--- config.mk ---
export PLATFORM = ihp-sg13g2
export DESIGN_NAME = hazard_scoreboard_flat
export DESIGN_NICKNAME = d
export VERILOG_FILES = /design/src/rtl/hazard_scoreboard_if.sv /design/src/rtl/hazard_scoreboard.sv /design/src/flat_wrapper.sv
export SDC_FILE = /design/constraint.sdc
export NUM_CORES = 1
export LEC_CHECK = 0
export BUFFER_PORTS_ARGS = -buffer_cell sg13g2_buf_2
export CAP_MARGIN = 10
export CELL_PAD_IN_SITES_DETAIL_PLACEMENT = 0
export CELL_PAD_IN_SITES_GLOBAL_PLACEMENT = 1
export CORE_MARGIN = 20
export CORE_UTILIZATION = 47
export DETAILED_ROUTE_END_ITERATION = 10
export MAX_ROUTING_LAYER = Metal4
export PLACE_DENSITY = 0.83
export SYNTH_ARGS = -nofsm -noshare
export SYNTH_HDL_FRONTEND = slang
export SYNTH_SLANG_ARGS = --single-unit
--- constraint.sdc ---
create_clock -name clk -period 2.05 [get_ports clk]
set_input_delay 0.205 -clock clk [delete_from_list [all_inputs] [get_ports clk]]
set_output_delay 0.205 -clock clk [all_outputs]
set_load 0.005 [all_outputs]
--- src/rtl/hazard_scoreboard_if.sv ---
// Bundle of all D/E/M/W, allocation, completion and hazard-control signals
// exchanged between the pipeline and the hazard scoreboard.
//   master : pipeline side (drives indices/valids, receives stalls/forwards)
//   slave  : scoreboard side
interface hazard_scoreboard_if #(
  parameter int unsigned RFIDX_WIDTH = 5,
  parameter int unsigned CNT_WIDTH   = 3
);
  logic [RFIDX_WIDTH-1:0] rs1D, rs2D, rdD;
  logic                   rs1_usedD, rs2_usedD, regwriteD, longopD;
  logic                   alloc_valid;
  logic [RFIDX_WIDTH-1:0] alloc_rd;
  logic                   done_valid;
  logic [RFIDX_WIDTH-1:0] done_rd;
  logic [RFIDX_WIDTH-1:0] rs1E, rs2E;
  logic                   stypeE;
  logic                   regwriteM, regwriteW;
  logic [RFIDX_WIDTH-1:0] rdM, rdW;
  logic                   branch_flush;
  logic                   stallF, stallD, flushD, flushE;
  logic [1:0]             forwardA, forwardB;
  logic [CNT_WIDTH-1:0]   pending_cnt;
  logic                   sb_err;

  modport master (
    output rs1D, rs2D, rdD, rs1_usedD, rs2_usedD, regwriteD, longopD,
           alloc_valid, alloc_rd, done_valid, done_rd, rs1E, rs2E, stypeE,
           regwriteM, rdM, regwriteW, rdW, branch_flush,
    input  stallF, stallD, flushD, flushE, forwardA, forwardB,
           pending_cnt, sb_err
  );

  modport slave (
    input  rs1D, rs2D, rdD, rs1_usedD, rs2_usedD, regwriteD, longopD,
           alloc_valid, alloc_rd, done_valid, done_rd, rs1E, rs2E, stypeE,
           regwriteM, rdM, regwriteW, rdW, branch_flush,
    output stallF, stallD, flushD, flushE, forwardA, forwardB,
           pending_cnt, sb_err
  );
endinterface

--- src/rtl/hazard_scoreboard.sv ---
// Hazard and forwarding controller with a per-register scoreboard of
// outstanding long-latency ops (variable-latency loads, mul/div).
// Ports:
//   clk, rstn : clock, asynchronous active-low reset
//   hz        : hazard_scoreboard_if.slave -- D-stage indices, long-op
//               allocate/complete events, E/M/W indices, branch flush in;
//               stallF/stallD/flushD/flushE, forwardA/B (00 RF, 10 M,
//               01 W, 11 completion bus), pending_cnt, sticky sb_err out.
module hazard_scoreboard #(
  parameter int unsigned RFIDX_WIDTH    = 5,
  parameter int unsigned NREG           = 32,
  parameter int unsigned MAX_OUT        = 4,
  parameter int unsigned CNT_WIDTH      = 3,
  parameter bit          BYPASS_DONE    = 1'b1,
  parameter bit          FWD_STORE_DATA = 1'b0
) (
  input logic              clk,
  input logic              rstn,
  hazard_scoreboard_if.slave hz
);

  localparam logic [CNT_WIDTH:0] MAX_V = (CNT_WIDTH+1)'(MAX_OUT);

  logic [NREG-1:0]      pend;
  logic [CNT_WIDTH-1:0] cnt;
  logic                 err;

  logic alloc_eff, done_hit, alloc_acc;
  logic raw1, raw2, waw, structural, stall;
  logic [CNT_WIDTH:0] occ_lhs, occ_rhs;

  assign alloc_eff = hz.alloc_valid && (hz.alloc_rd != '0);
  assign done_hit  = hz.done_valid && pend[hz.done_rd];
  // A full scoreboard still accepts an alloc when a completion frees a slot.
  assign alloc_acc = alloc_eff && ((cnt != MAX_V[CNT_WIDTH-1:0]) || done_hit);

  always_ff @(posedge clk or negedge rstn) begin
    if (!rstn) begin
      pend <= '0;
      cnt  <= '0;
      err  <= 1'b0;
    end else begin
      // Clear first, then set: same-register alloc+done leaves the bit at 1.
      logic [NREG-1:0] pend_n;
      pend_n = pend;
      if (done_hit)  pend_n[hz.done_rd]  = 1'b0;
      if (alloc_acc) pend_n[hz.alloc_rd] = 1'b1;
      pend <= pend_n;
      cnt  <= cnt + CNT_WIDTH'(alloc_acc) - CNT_WIDTH'(done_hit);
      if ((hz.done_valid && !done_hit) || (alloc_eff && !alloc_acc))
        err <= 1'b1;
    end
  end

  assign hz.pending_cnt = cnt;
  assign hz.sb_err      = err;

  always_comb begin
    logic a1, a2, ad, m1, m2;
    a1 = hz.alloc_valid && (hz.alloc_rd == hz.rs1D);
    a2 = hz.alloc_valid && (hz.alloc_rd == hz.rs2D);
    ad = hz.alloc_valid && (hz.alloc_rd == hz.rdD);
    m1 = BYPASS_DONE && hz.done_valid && (hz.done_rd == hz.rs1D) && !a1;
    m2 = BYPASS_DONE && hz.done_valid && (hz.done_rd == hz.rs2D) && !a2;
    raw1 = hz.rs1_usedD && (hz.rs1D != '0) && (pend[hz.rs1D] || a1) && !m1;
    raw2 = hz.rs2_usedD && (hz.rs2D != '0) && (pend[hz.rs2D] || a2) && !m2;
    waw  = hz.regwriteD && (hz.rdD != '0) && (pend[hz.rdD] || ad);
    // cnt + alloc - done >= MAX rearranged to avoid underflow.
    occ_lhs = {1'b0, cnt} + (CNT_WIDTH+1)'(hz.alloc_valid);
    occ_rhs = MAX_V + (CNT_WIDTH+1)'(done_hit);
    structural = hz.longopD && (occ_lhs >= occ_rhs);
    stall = raw1 || raw2 || waw || structural;
  end

  always_comb begin
    if (hz.branch_flush) begin
      hz.stallF = 1'b0;
      hz.stallD = 1'b0;
      hz.flushD = 1'b1;
      hz.flushE = 1'b1;
    end else begin
      hz.stallF = stall;
      hz.stallD = stall;
      hz.flushD = 1'b0;
      hz.flushE = stall;
    end
  end

  function automatic logic [1:0] fwd_sel(
    input logic [RFIDX_WIDTH-1:0] rs,
    input logic dv, input logic [RFIDX_WIDTH-1:0] drd,
    input logic mv, input logic [RFIDX_WIDTH-1:0] mrd,
    input logic wv, input logic [RFIDX_WIDTH-1:0] wrd
  );
    if (rs == '0)                fwd_sel = 2'b00;
    else if (dv && drd == rs)    fwd_sel = 2'b11;
    else if (mv && mrd == rs)    fwd_sel = 2'b10;
    else if (wv && wrd == rs)    fwd_sel = 2'b01;
    else                         fwd_sel = 2'b00;
  endfunction

  always_comb begin
    hz.forwardA = fwd_sel(hz.rs1E, hz.done_valid, hz.done_rd,
                          hz.regwriteM, hz.rdM, hz.regwriteW, hz.rdW);
    if (hz.stypeE && !FWD_STORE_DATA)
      hz.forwardB = 2'b00;
    else
      hz.forwardB = fwd_sel(hz.rs2E, hz.done_valid, hz.done_rd,
                            hz.regwriteM, hz.rdM, hz.regwriteW, hz.rdW);
  end

endmodule

--- src/flat_wrapper.sv ---
// flat-port wrapper written by rule: the top's interface ports become plain ports
module hazard_scoreboard_flat 
#(
  parameter int unsigned RFIDX_WIDTH    = 5,
  parameter int unsigned NREG           = 32,
  parameter int unsigned MAX_OUT        = 4,
  parameter int unsigned CNT_WIDTH      = 3,
  parameter bit          BYPASS_DONE    = 1'b1,
  parameter bit          FWD_STORE_DATA = 1'b0
)
  (clk, rstn, hz_rs1D, hz_rs2D, hz_rdD, hz_rs1_usedD, hz_rs2_usedD, hz_regwriteD, hz_longopD, hz_alloc_valid, hz_alloc_rd, hz_done_valid, hz_done_rd, hz_rs1E, hz_rs2E, hz_stypeE, hz_regwriteM, hz_rdM, hz_regwriteW, hz_rdW, hz_branch_flush, hz_stallF, hz_stallD, hz_flushD, hz_flushE, hz_forwardA, hz_forwardB, hz_pending_cnt, hz_sb_err);
  hazard_scoreboard_if #(.RFIDX_WIDTH(RFIDX_WIDTH), .CNT_WIDTH(CNT_WIDTH)) hz_i ();
  input logic clk;
  input logic rstn;
  input wire logic [$bits(hz_i.rs1D)-1:0] hz_rs1D;
  input wire logic [$bits(hz_i.rs2D)-1:0] hz_rs2D;
  input wire logic [$bits(hz_i.rdD)-1:0] hz_rdD;
  input wire logic [$bits(hz_i.rs1_usedD)-1:0] hz_rs1_usedD;
  input wire logic [$bits(hz_i.rs2_usedD)-1:0] hz_rs2_usedD;
  input wire logic [$bits(hz_i.regwriteD)-1:0] hz_regwriteD;
  input wire logic [$bits(hz_i.longopD)-1:0] hz_longopD;
  input wire logic [$bits(hz_i.alloc_valid)-1:0] hz_alloc_valid;
  input wire logic [$bits(hz_i.alloc_rd)-1:0] hz_alloc_rd;
  input wire logic [$bits(hz_i.done_valid)-1:0] hz_done_valid;
  input wire logic [$bits(hz_i.done_rd)-1:0] hz_done_rd;
  input wire logic [$bits(hz_i.rs1E)-1:0] hz_rs1E;
  input wire logic [$bits(hz_i.rs2E)-1:0] hz_rs2E;
  input wire logic [$bits(hz_i.stypeE)-1:0] hz_stypeE;
  input wire logic [$bits(hz_i.regwriteM)-1:0] hz_regwriteM;
  input wire logic [$bits(hz_i.rdM)-1:0] hz_rdM;
  input wire logic [$bits(hz_i.regwriteW)-1:0] hz_regwriteW;
  input wire logic [$bits(hz_i.rdW)-1:0] hz_rdW;
  input wire logic [$bits(hz_i.branch_flush)-1:0] hz_branch_flush;
  output wire logic [$bits(hz_i.stallF)-1:0] hz_stallF;
  output wire logic [$bits(hz_i.stallD)-1:0] hz_stallD;
  output wire logic [$bits(hz_i.flushD)-1:0] hz_flushD;
  output wire logic [$bits(hz_i.flushE)-1:0] hz_flushE;
  output wire logic [$bits(hz_i.forwardA)-1:0] hz_forwardA;
  output wire logic [$bits(hz_i.forwardB)-1:0] hz_forwardB;
  output wire logic [$bits(hz_i.pending_cnt)-1:0] hz_pending_cnt;
  output wire logic [$bits(hz_i.sb_err)-1:0] hz_sb_err;
  assign hz_i.rs1D = hz_rs1D;
  assign hz_i.rs2D = hz_rs2D;
  assign hz_i.rdD = hz_rdD;
  assign hz_i.rs1_usedD = hz_rs1_usedD;
  assign hz_i.rs2_usedD = hz_rs2_usedD;
  assign hz_i.regwriteD = hz_regwriteD;
  assign hz_i.longopD = hz_longopD;
  assign hz_i.alloc_valid = hz_alloc_valid;
  assign hz_i.alloc_rd = hz_alloc_rd;
  assign hz_i.done_valid = hz_done_valid;
  assign hz_i.done_rd = hz_done_rd;
  assign hz_i.rs1E = hz_rs1E;
  assign hz_i.rs2E = hz_rs2E;
  assign hz_i.stypeE = hz_stypeE;
  assign hz_i.regwriteM = hz_regwriteM;
  assign hz_i.rdM = hz_rdM;
  assign hz_i.regwriteW = hz_regwriteW;
  assign hz_i.rdW = hz_rdW;
  assign hz_i.branch_flush = hz_branch_flush;
  assign hz_stallF = hz_i.stallF;
  assign hz_stallD = hz_i.stallD;
  assign hz_flushD = hz_i.flushD;
  assign hz_flushE = hz_i.flushE;
  assign hz_forwardA = hz_i.forwardA;
  assign hz_forwardB = hz_i.forwardB;
  assign hz_pending_cnt = hz_i.pending_cnt;
  assign hz_sb_err = hz_i.sb_err;
  hazard_scoreboard #(.RFIDX_WIDTH(RFIDX_WIDTH), .NREG(NREG), .MAX_OUT(MAX_OUT), .CNT_WIDTH(CNT_WIDTH), .BYPASS_DONE(BYPASS_DONE), .FWD_STORE_DATA(FWD_STORE_DATA)) u_core (.clk(clk), .rstn(rstn), .hz(hz_i));
endmodule
==> impl_metrics.yaml, run 1 <==
clock_tree:
  cts_tree: "done"
  path_clk_slew_ns: 0.04
  clkSinkCount: 36
  clock_path_buffers: 2
  cts_resized: 0
  htree_levels: 3
  postCtsSetupBuffers: 0
  insertion_delay_ns: 0.23
  numCtsBuffers: 9
  hold_buffers: 0
  root_buffer: "buf_4"
timing:
  worst_clock_skew_ns: 0.00956
  setup_viol_count_final: 0
  slew_violations: 0
  finalHoldViolCount: 0
  fin_crit_sh: 0.896
  max_freq_mhz: 545
  setup_tns_ns: 0
  slew_headroom: 0.837
  drv_fanout: 0
  rsz0062_at_grt: "no"
  min_period_ns: 1.84
  worstMarginPinSlew_ns: 0.408
die:
  die-area_sq_um: 24900
  taps: 0
  ios: 69
  core_sq_um: 13300
  start_util: 0.490
  die_h_um: 158
  placementRows: 30
  die_w_um: 158
setup_path:
  crit_buf_inv: 3
  reg2reg_from: "u_core.pend[20]$_DFF_PN0_"
  path_class: "in -> out"
  critPathCaptureType: "output port"
  startpoint: "hz_done_rd[1]"
  path_max_fanout: 8
  cp_data_arrival_time_ns: 1.63
  reg2regPathDepth: 8
  r2r_slack_ns: 0.36
  slowest_delay_ns: 0.22
  cp_slowest_cell: "a221oi_1"
  crit_path_start_kind: "input port"
  crit_chain: "buf_2 -> buf_8 -> mux2_1 -> nand3_1 -> nand4_1 -> a221oi_1 -> a21oi_2 -> o21ai_1 -> a221oi_1 -> nor2_1 -> buf_2"
  critPathRequiredTime_ns: 1.85
  cp_top_family: "compound AO/OA/AOI/OAI gates"
  r2r-end: "u_core.pend[22]$_DFF_PN0_"
synthesis:
  syn_area_per_cell_sq_um: 16.6
  syn_inst: 393
  synth_area_sq_um: 6510
  syn_nets: 450
  synth_largest_area_cell: "dfrbpq_1"
  synth.distinct_cells: 36
  synth_top_area_frac: 0.271
  ys_seq_elements: 36
  synth-warning-count: 2
  synth_area_leaders: "dfrbpq_1, mux4_1, o21ai_1"
  synth_seq_area_share: 0.271
worst_hold_path:
  hold_path_class: "in -> async"
grt:
  grt_max_degree: 9
  grt_overflow: 0
  grt_pass1_wl_mm: 23.9
  antenna_found_initial: 0
  groute.usage.overall: 0.119
  grt_pass1_vias: 3407
routing:
  vias: 3264
  wl_metal3_mm: 7.38
  wl_mm: 15.7
  post_drt_wl_per_cell_um: 34.0
  metal4_wirelength_um: 414
  drc: 0
  firstDrtPassIters: 4
  wl_metal2_mm: 7.91
  ant_nets: 0
  drtIter0Drc: 269
  viasPerCell: 7.06
pwr:
  power.total_uw: 2740
  cellPowerDensity_nw_per_um2: 393
  power_leakage_uw: 0.428
  ir_drop_mv: 6.12
cells_and_area:
  finalNonFillerCells: 462
  final_layout_size_suffix_gt1_frac: 0.199
  syn_to_final_growth_pct: 7.00
  insertedDiodeCount: 0
  num-nets-final: 517
placement:
  dpl.hpwl_mm: 12.7
  gp_congestion: 0.585
  io_buffers: 68
  dp_cells: 449
flow_run:
  cap_violations: 0
run_status:
  status: "complete, no violations"
worst max-delay path by stage:
| stage | endpoint | slack [ns] | cells past startpoint |
|---|---|---|---|
| after floorplan | hz_stallF | 0.46 | 9 |
| after global placement | u_core.pend[16]$_DFF_PN0_ | 0.23 | 10 |
| after detailed placement | u_core.pend[30]$_DFF_PN0_ | 0.21 | 11 |
| after CTS | hz_stallD | 0.22 | 11 |
| after global routing | hz_stallD | 0.06 | 12 |
| final | hz_stallF | 0.21 | 11 |
placed cells by master (no fill, tap or decap), types with 2 or more instances in the layout:
| master | instances |
|---|---|
| o21ai_1 | 71 |
| buf_2 | 70 |
| xor2_1 | 44 |
| dfrbpq_1 | 36 |
| mux4_1 | 28 |
| nand3_1 | 27 |
| buf_1 | 25 |
| nor4_1 | 15 |
| mux2_1 | 14 |
| xnor2_1 | 14 |
| nand2_1 | 13 |
| inv_1 | 12 |
| nand2b_1 | 11 |
| a21oi_1 | 11 |
| nand4_1 | 10 |
| buf_4 | 9 |
| nor2b_1 | 7 |
| nor2_1 | 6 |
| nor3_1 | 5 |
| nand3b_1 | 4 |
| a22oi_1 | 4 |
| a221oi_1 | 3 |
| a21oi_2 | 3 |
| nand2_2 | 3 |
| and2_1 | 3 |
| nor2b_2 | 2 |
| inv_2 | 2 |
| or4_1 | 2 |
| and3_1 | 2 |
layout make-up:
type	count	area, sq um
Clock buffer	9	131
Timing Repair Buffer	96	840
Fill cell	789	6320
Sequential cell	36	1760
Inverter	10	58.1
Multi-Input combinational cell	307	4150
Clock inverter	4	21.8
state kept, by name, indices dropped and copies added (netlist names):
register	cells
u_core.hz.sb_err	1
u_core.hz.pending_cnt	3
u_core.pend	32
Yosys cell counts, drive strengths merged:
library cell and instances:
or2 1, a22oi 4, a21o 1, a221oi 3, nand2 16, nand3b 4, or3 1, or4 2
nand4 10, mux4 28, o21ai 71, xor2 44, nor2b 9, inv 10, xnor2 14, and2 3
mux2 14, nor2 7, nor3 5, buf 40, dfrbpq 36, nand3 27, nor4 15, and3 2
a21oi 14, nand2b 12
cell families (layout without fill, tap and decap cells):
family	count (synthesis)	count (layout)	synth area share
and+or+nand+nor	114	114	0.169
xor gates and xnor gates	58	58	0.129
muxes	42	42	0.203
AOI/OAI and AO/OA	93	93	0.136
DFF	36	36	0.271
buffers and inverters	50	119	0.0914
layer usage:
layer	vias up	global-route usage	part of all wire
Metal5	-	-	0
Metal4	0	0	0.026
Metal3	72	0.139	0.47
Metal2	1565	0.211	0.50
Metal1	1627	-	-
report_power, final:
part	total [uW]	switching, uW	internal (uW)
sequential	1550	258	1290
clock	340	173	167
combinational	846	383	462
metrics by stage:
step	hold slack (ns)	cell area (sq um)	utilization	setup slack, ns
2_1_floorplan	0.267	6510	-	0.461
3_3_place_gp	0.277	6810	0.513	0.232
3_5_place_dp	0.274	6810	0.513	0.210
4_1_cts	0.163	6970	0.524	0.224
5_1_grt	0.149	6970	0.524	0.0650
6_report	0.159	6970	0.524	0.214
Note: power is estimated with default switching activity, not from simulation.
==> run 2, diff against run 1 <==
--- a/config.mk
+++ b/config.mk
@@ -11,6 +11,8 @@
 export CELL_PAD_IN_SITES_GLOBAL_PLACEMENT = 1
 export CORE_MARGIN = 20
 export CORE_UTILIZATION = 47
+export CTS_BUF_LIST = sg13g2_buf_8
+export CTS_CLUSTER_SIZE = 4
 export DETAILED_ROUTE_END_ITERATION = 10
 export MAX_ROUTING_LAYER = Metal4
 export PLACE_DENSITY = 0.83
==> run 2 against run 1 <==
Via count up 1.3%. Routed wire length up 0.21%. Fmax grew 0.40%. Sequential cell count is the same. First-iteration DRC count is 9.3% lower. Cell area up 1.2%. Power rose by 7.0%. Sequential share of layout area decreased by 0.29 points. Critical path depth stayed put. Sequential power about the same. Critical endpoint unchanged. Largest power group unchanged.
==> impl_metrics.yaml, run 2 (synthesis results as in run 1) <==
run_status:
  status: "complete, no violations"
cells_and_area:
  top_register: "u_core.pend"
  multi_input_area_sq_um: 4150
  layout_common_cells: "o21ai_1, buf_2, xor2_1, dfrbpq_1, mux4_1"
  design_area_sq_um: 7050
  num-nets-final: 517
  final_layout_size_suffix_gt1_frac: 0.199
  layout_commonest_cell: "o21ai_1"
  insertedDiodeCount: 0
  fillers: 778
  largest_register_ffs: 32
  regArea_sq_um: 1760
  syn_to_final_growth_pct: 8.25
setup_path:
  r2r_slack_ns: 0.38
  path_max_fanout: 8
  reg2regPathDepth: 8
  critPathCaptureType: "output port"
  cp_data_arrival_time_ns: 1.62
  startpoint: "hz_done_rd[1]"
  critPathRequiredTime_ns: 1.85
  path_class: "in -> out"
  reg2reg_from: "u_core.pend[20]$_DFF_PN0_"
  r2r-end: "u_core.pend[1]$_DFF_PN0_"
  crit_path_start_kind: "input port"
  endpoint: "hz_stallF"
grt:
  grt_overflow: 0
  grt_pass1_wl_mm: 23.9
  groute.usage.overall: 0.119
  antenna_found_initial: 0
  grt_pass1_vias: 3402
  grt_max_degree: 9
timing:
  setup_viol_count_final: 0
  setup_tns_ns: 0
  slew_violations: 0
  fin_crit_sh: 0.892
  slew_headroom: 0.839
  rsz0062_at_grt: "no"
  worstMarginPinSlew_ns: 0.405
  max_freq_mhz: 547
  min_period_ns: 1.83
  worst_clock_skew_ns: 0.00458
  finalHoldViolCount: 0
  drv_fanout: 0
pwr:
  cellPowerDensity_nw_per_um2: 415
  ir_drop_mv: 6.10
  power_leakage_uw: 0.427
routing:
  vias: 3306
  ant_nets: 0
  post_drt_wl_per_cell_um: 34.1
  wl_mm: 15.7
  viasPerCell: 7.16
  drtIter0Drc: 244
  drc: 0
  firstDrtPassIters: 4
die:
  start_util: 0.490
  core_sq_um: 13300
  taps: 0
  die_w_um: 158
  die-area_sq_um: 24900
  placementRows: 30
  die_h_um: 158
  ios: 69
clock_tree:
  postCtsSetupBuffers: 0
  cts_resized: 0
  cts_tree: "done"
  clkSinkCount: 36
  path_clk_slew_ns: 0.03
  insertion_delay_ns: 0.17
  root_buffer: "buf_8"
  hold_buffers: 0
  clock_path_buffers: 2
  htree_levels: 3
  numCtsBuffers: 9
placement:
  placed_area_sq_um: 6810
  gp_congestion: 0.585
  dpl.hpwl_mm: 12.7
  io_buffers: 68
flow_run:
  cap_violations: 0
worst_hold_path:
  hold_path_class: "in -> async"
==> run 2: layer usage <==
| layer | vias to the layer above | track usage | routed length (um) | part of all wire |
|---|---|---|---|---|
| Metal1 | 1629 | - | - | - |
| Metal2 | 1567 | 0.212 | 7690 | 0.49 |
| Metal3 | 110 | 0.139 | 7380 | 0.47 |
| Metal4 | 0 | 0 | 661 | 0.042 |
| Metal5 | - | - | 0 | 0 |
==> run 2: power breakdown <==
part / total [uW] / internal, uW / switching, uW
registers: 1550 / 1300 / 254
clock network: 535 / 328 / 207
logic: 842 / 462 / 380
==> run 2: how the worst min path moves through the flow <==
stage                                 startpoint  slack (ns)  cells after the start                            to
CTS                                         rstn        0.22                      1     u_core.pend[11]$_DFF_PN0_
detailed placement  u_core.hz.sb_err$_DFFE_PN0P_        0.27                      2  u_core.hz.sb_err$_DFFE_PN0P_
global route                                rstn        0.21                      1     u_core.pend[11]$_DFF_PN0_
global placement    u_core.hz.sb_err$_DFFE_PN0P_        0.28                      2  u_core.hz.sb_err$_DFFE_PN0P_
floorplan           u_core.hz.sb_err$_DFFE_PN0P_        0.27                      2  u_core.hz.sb_err$_DFFE_PN0P_
finish                                      rstn        0.21                      1     u_core.pend[11]$_DFF_PN0_
==> run 2: through the flow <==
step | power (uW) | hold slack (ns) | instances | setup WS (ns) | util
floorplan | 2100 | 0.267 | 393 | 0.461 | -
global placement | 2360 | 0.277 | 449 | 0.232 | 0.513
detailed placement | 2380 | 0.274 | 449 | 0.210 | 0.513
CTS | 2910 | 0.215 | 462 | 0.224 | 0.531
global route | 3060 | 0.211 | 462 | 0.0567 | 0.531
finish | 2930 | 0.214 | 462 | 0.221 | 0.531
==> run 2: cell type report <==
cell class,instances,area share
Clock buffer,9,0.0301
Clock inverter,4,0.00309
Timing Repair Buffer,96,0.119
Multi-Input combinational cell,307,0.589
Sequential cell,36,0.250
Inverter,10,0.00824
==> run 2: worst max-delay path, stage by stage <==
cell and delay [ns]:
buf_2 0.12, buf_8 0.12, mux2_1 0.16, nand3_1 0.05
nand4_1 0.11, a221oi_1 0.22, a21oi_2 0.19, o21ai_1 0.13
a221oi_1 0.11, nor2_1 0.10, buf_2 0.10
==> run 3, diff against run 2 <==
--- a/config.mk
+++ b/config.mk
@@ -5,17 +5,18 @@
 export SDC_FILE = /design/constraint.sdc
 export NUM_CORES = 1
 export LEC_CHECK = 0
+export ABC_AREA = 1
 export BUFFER_PORTS_ARGS = -buffer_cell sg13g2_buf_2
 export CAP_MARGIN = 10
 export CELL_PAD_IN_SITES_DETAIL_PLACEMENT = 0
 export CELL_PAD_IN_SITES_GLOBAL_PLACEMENT = 1
 export CORE_MARGIN = 20
-export CORE_UTILIZATION = 47
+export CORE_UTILIZATION = 45
 export CTS_BUF_LIST = sg13g2_buf_8
 export CTS_CLUSTER_SIZE = 4
 export DETAILED_ROUTE_END_ITERATION = 10
 export MAX_ROUTING_LAYER = Metal4
-export PLACE_DENSITY = 0.83
+export PLACE_DENSITY = 0.85
 export SYNTH_ARGS = -nofsm -noshare
 export SYNTH_HDL_FRONTEND = slang
 export SYNTH_SLANG_ARGS = --single-unit
==> run 3 against run 2 <==
Sequential share of layout area shrank 3.4 points. Largest power group unchanged. Critical path type unchanged. Synthesized cell count grew 71%. Worst setup slack lost 0.036 ns. Register-to-register slack gained 0.11 ns. Non-clock buffer count grew 13. Synthesized area grew 14%. Critical path depth grew 5. Utilization shrank 1.9 points. Power shrank 2.8%. Count of clock-buffer cells in the layout is the same.
==> impl_metrics.yaml, run 3 <==
run_status:
  status: "complete, no violations"
grt:
  grt_pass1_vias: 4872
  grt_overflow: 0
  groute.usage.overall: 0.138
  antenna_found_initial: 0
  grt_max_degree: 9
  grt_pass1_wl_mm: 32.5
timing:
  worst_clock_skew_ns: 0.00237
  setup_tns_ns: 0
  slew_headroom: 0.817
  setup_viol_count_final: 0
  slew_violations: 0
  fin_crit_sh: 0.909
  worstMarginPinSlew_ns: 0.458
  drv_fanout: 0
  finalHoldViolCount: 0
  min_period_ns: 1.86
  whs_ns: 0.272
  max_freq_mhz: 536
  rsz0062_at_grt: "no"
die:
  placementRows: 33
  die-area_sq_um: 28300
  taps: 0
  start_util: 0.465
  die_w_um: 168
  core_sq_um: 15900
  die_h_um: 168
  ios: 69
setup_path:
  critPathCaptureType: "output port"
  r2r_slack_ns: 0.49
  cp_top_family: "simple AND/OR/NAND/NOR gates"
  critPathRequiredTime_ns: 1.85
  path_class: "in -> out"
  crit_path_start_kind: "input port"
  slowest_delay_ns: 0.19
  crit_buf_inv: 3
  cp_slowest_cell: "buf_1"
  crit_path_frequent_cell: "nand2_2"
  path_max_fanout: 8
  crit_chain: "buf_2 -> nand2_2 -> buf_1 -> nor2_1 -> nor2_1 -> nand2_2 -> nand2_2 -> nand2_2 -> nor2_2 -> nand2_2 -> nand3_1 -> o21ai_1 -> nor2_1 -> nor2_1 -> nand2b_1 -> buf_2"
  reg2reg_from: "u_core.pend[4]$_DFF_PN0_"
  r2r-end: "u_core.pend[30]$_DFF_PN0_"
  reg2regPathDepth: 14
  cp_data_arrival_time_ns: 1.66
synthesis:
  syn_area_per_cell_sq_um: 11.0
  syn_inst: 671
  synth_most_common_cell: "nand2_1"
  synth_area_sq_um: 7400
  synth-warning-count: 2
  syn_nets: 728
  synth_seq_area_share: 0.238
  synth.distinct_cells: 34
  ys_seq_elements: 36
  netlist_top_cells_count: "nand2_1, o21ai_1, inv_1"
  synth_area_leaders: "dfrbpq_1, nand2_1, o21ai_1"
  synth_largest_area_cell: "dfrbpq_1"
  ys.flop_type: "dfrbpq_1"
  synth_top_area_frac: 0.238
clock_tree:
  numCtsBuffers: 9
  postCtsSetupBuffers: 0
  path_clk_slew_ns: 0.03
  clkSinkCount: 36
  cts_tree: "done"
  cts_resized: 0
  clock_path_buffers: 2
  insertion_delay_ns: 0.17
  htree_levels: 3
  root_buffer: "buf_8"
  hold_buffers: 0
cells_and_area:
  layout_commonest_cell: "nand2_1"
  fillers: 1059
  largest_register_ffs: 32
  insertedDiodeCount: 0
  syn_to_final_growth_pct: 10.0
  top_register: "u_core.pend"
  final_layout_size_suffix_gt1_frac: 0.170
  final_util: 0.511
  finalNonFillerCells: 758
  layout_common_cells: "nand2_1, o21ai_1, inv_1, buf_2, a21oi_1"
  regArea_sq_um: 1760
  multi_input_area_sq_um: 4760
  num-nets-final: 813
placement:
  gp_congestion: 0.621
  dpl.hpwl_mm: 17.3
  dp_cells: 745
  io_buffers: 68
pwr:
  pwr-share-comb: 0.313
  cellPowerDensity_nw_per_um2: 350
  power.total_uw: 2850
  intPower_uw: 1910
  power_frac_seq: 0.504
  ir_drop_mv: 20.4
  p_switching_uw: 939
  switching_share: 0.330
  power_leakage_uw: 0.503
  pwr-share-clk: 0.182
routing:
  wl_mm: 20.7
  ant_nets: 0
  post_drt_wl_per_cell_um: 27.4
  wl_metal3_mm: 10.0
  drc: 0
  firstDrtPassIters: 4
  viasPerCell: 6.43
  drtIter0Drc: 279
  wl_metal2_mm: 9.81
  metal4_wirelength_um: 907
  vias: 4877
worst_hold_path:
  hold_path_class: "in -> async"
flow_run:
  cap_violations: 0
## run 3: cell count changes after synthesis, sizes merged, moves of 28 or more
cell,delta
a21oi,+52
inv,+68
nand2,+146
nor2,+61
mux4,-28
xor2,-34
## run 3: cell type report
cell class                 count  share of cell area
clock inverter                 4             0.00267
sequential                    36               0.217
inverter                      78              0.0575
clock buffer                   9              0.0261
timing repair buffer         109               0.112
multi-input combinational    522               0.585
## run 3: worst register-to-register path: stages, from the launching register on
cell and delay [ns]:
dfrbpq_1 0.25, inv_1 0.06, nor3_1 0.10, nor2_1 0.06, nand2_1 0.04, nand2_1 0.08
nand2_2 0.06, nor2_2 0.04, nand2_2 0.05, nand2_2 0.08, a21oi_2 0.16, nand2_2 0.14
nor3_2 0.18, nand2_1 0.09, nand2_1 0.05
## run 3: worst max path at each step
stage,from,end,cells past startpoint
after global placement,hz_done_rd[0],u_core.pend[30]$_DFF_PN0_,15
after global routing,hz_done_rd[0],hz_flushE,16
after floorplan,hz_rs1D[0],hz_stallF,12
after detailed placement,hz_done_rd[0],u_core.pend[29]$_DFF_PN0_,15
final,hz_done_rd[0],hz_flushE,16
after CTS,hz_done_rd[0],hz_flushE,16
## run 3: kinds of logic after synthesis
family | after synthesis | share of synthesized area
AO/OA/AOI/OAI | 175 | 0.224
XOR/XNOR | 22 | 0.0431
buffers and inverters | 113 | 0.118
flip-flops | 36 | 0.238
AND/OR/NAND/NOR | 325 | 0.376
## run 3: through the flow
| stage | area (sq um) | setup slack (ns) |
|---|---|---|
| final | 8140 | 0.186 |
| after global routing | 8140 | 0.0529 |
| after CTS | 8140 | 0.218 |
| after detailed placement | 7910 | 0.170 |
| after global placement | 7910 | 0.225 |
| after floorplan | 7400 | 0.609 |
## run 3: power groups by stage
stage               Combinational (uW)  Clock (uW)  Sequential (uW)
floorplan                          612           0             1360
global placement                   856           0             1430
detailed placement                 871           0             1440
CTS                                877         525             1430
global route                       995         552             1450
finish                             892         519             1440
## run 3: metal layers
metal / GRT usage / part of all wire
Metal5: - / 0
Metal3: 0.169 / 0.48
Metal2: 0.234 / 0.47
Metal4: 0.00258 / 0.044
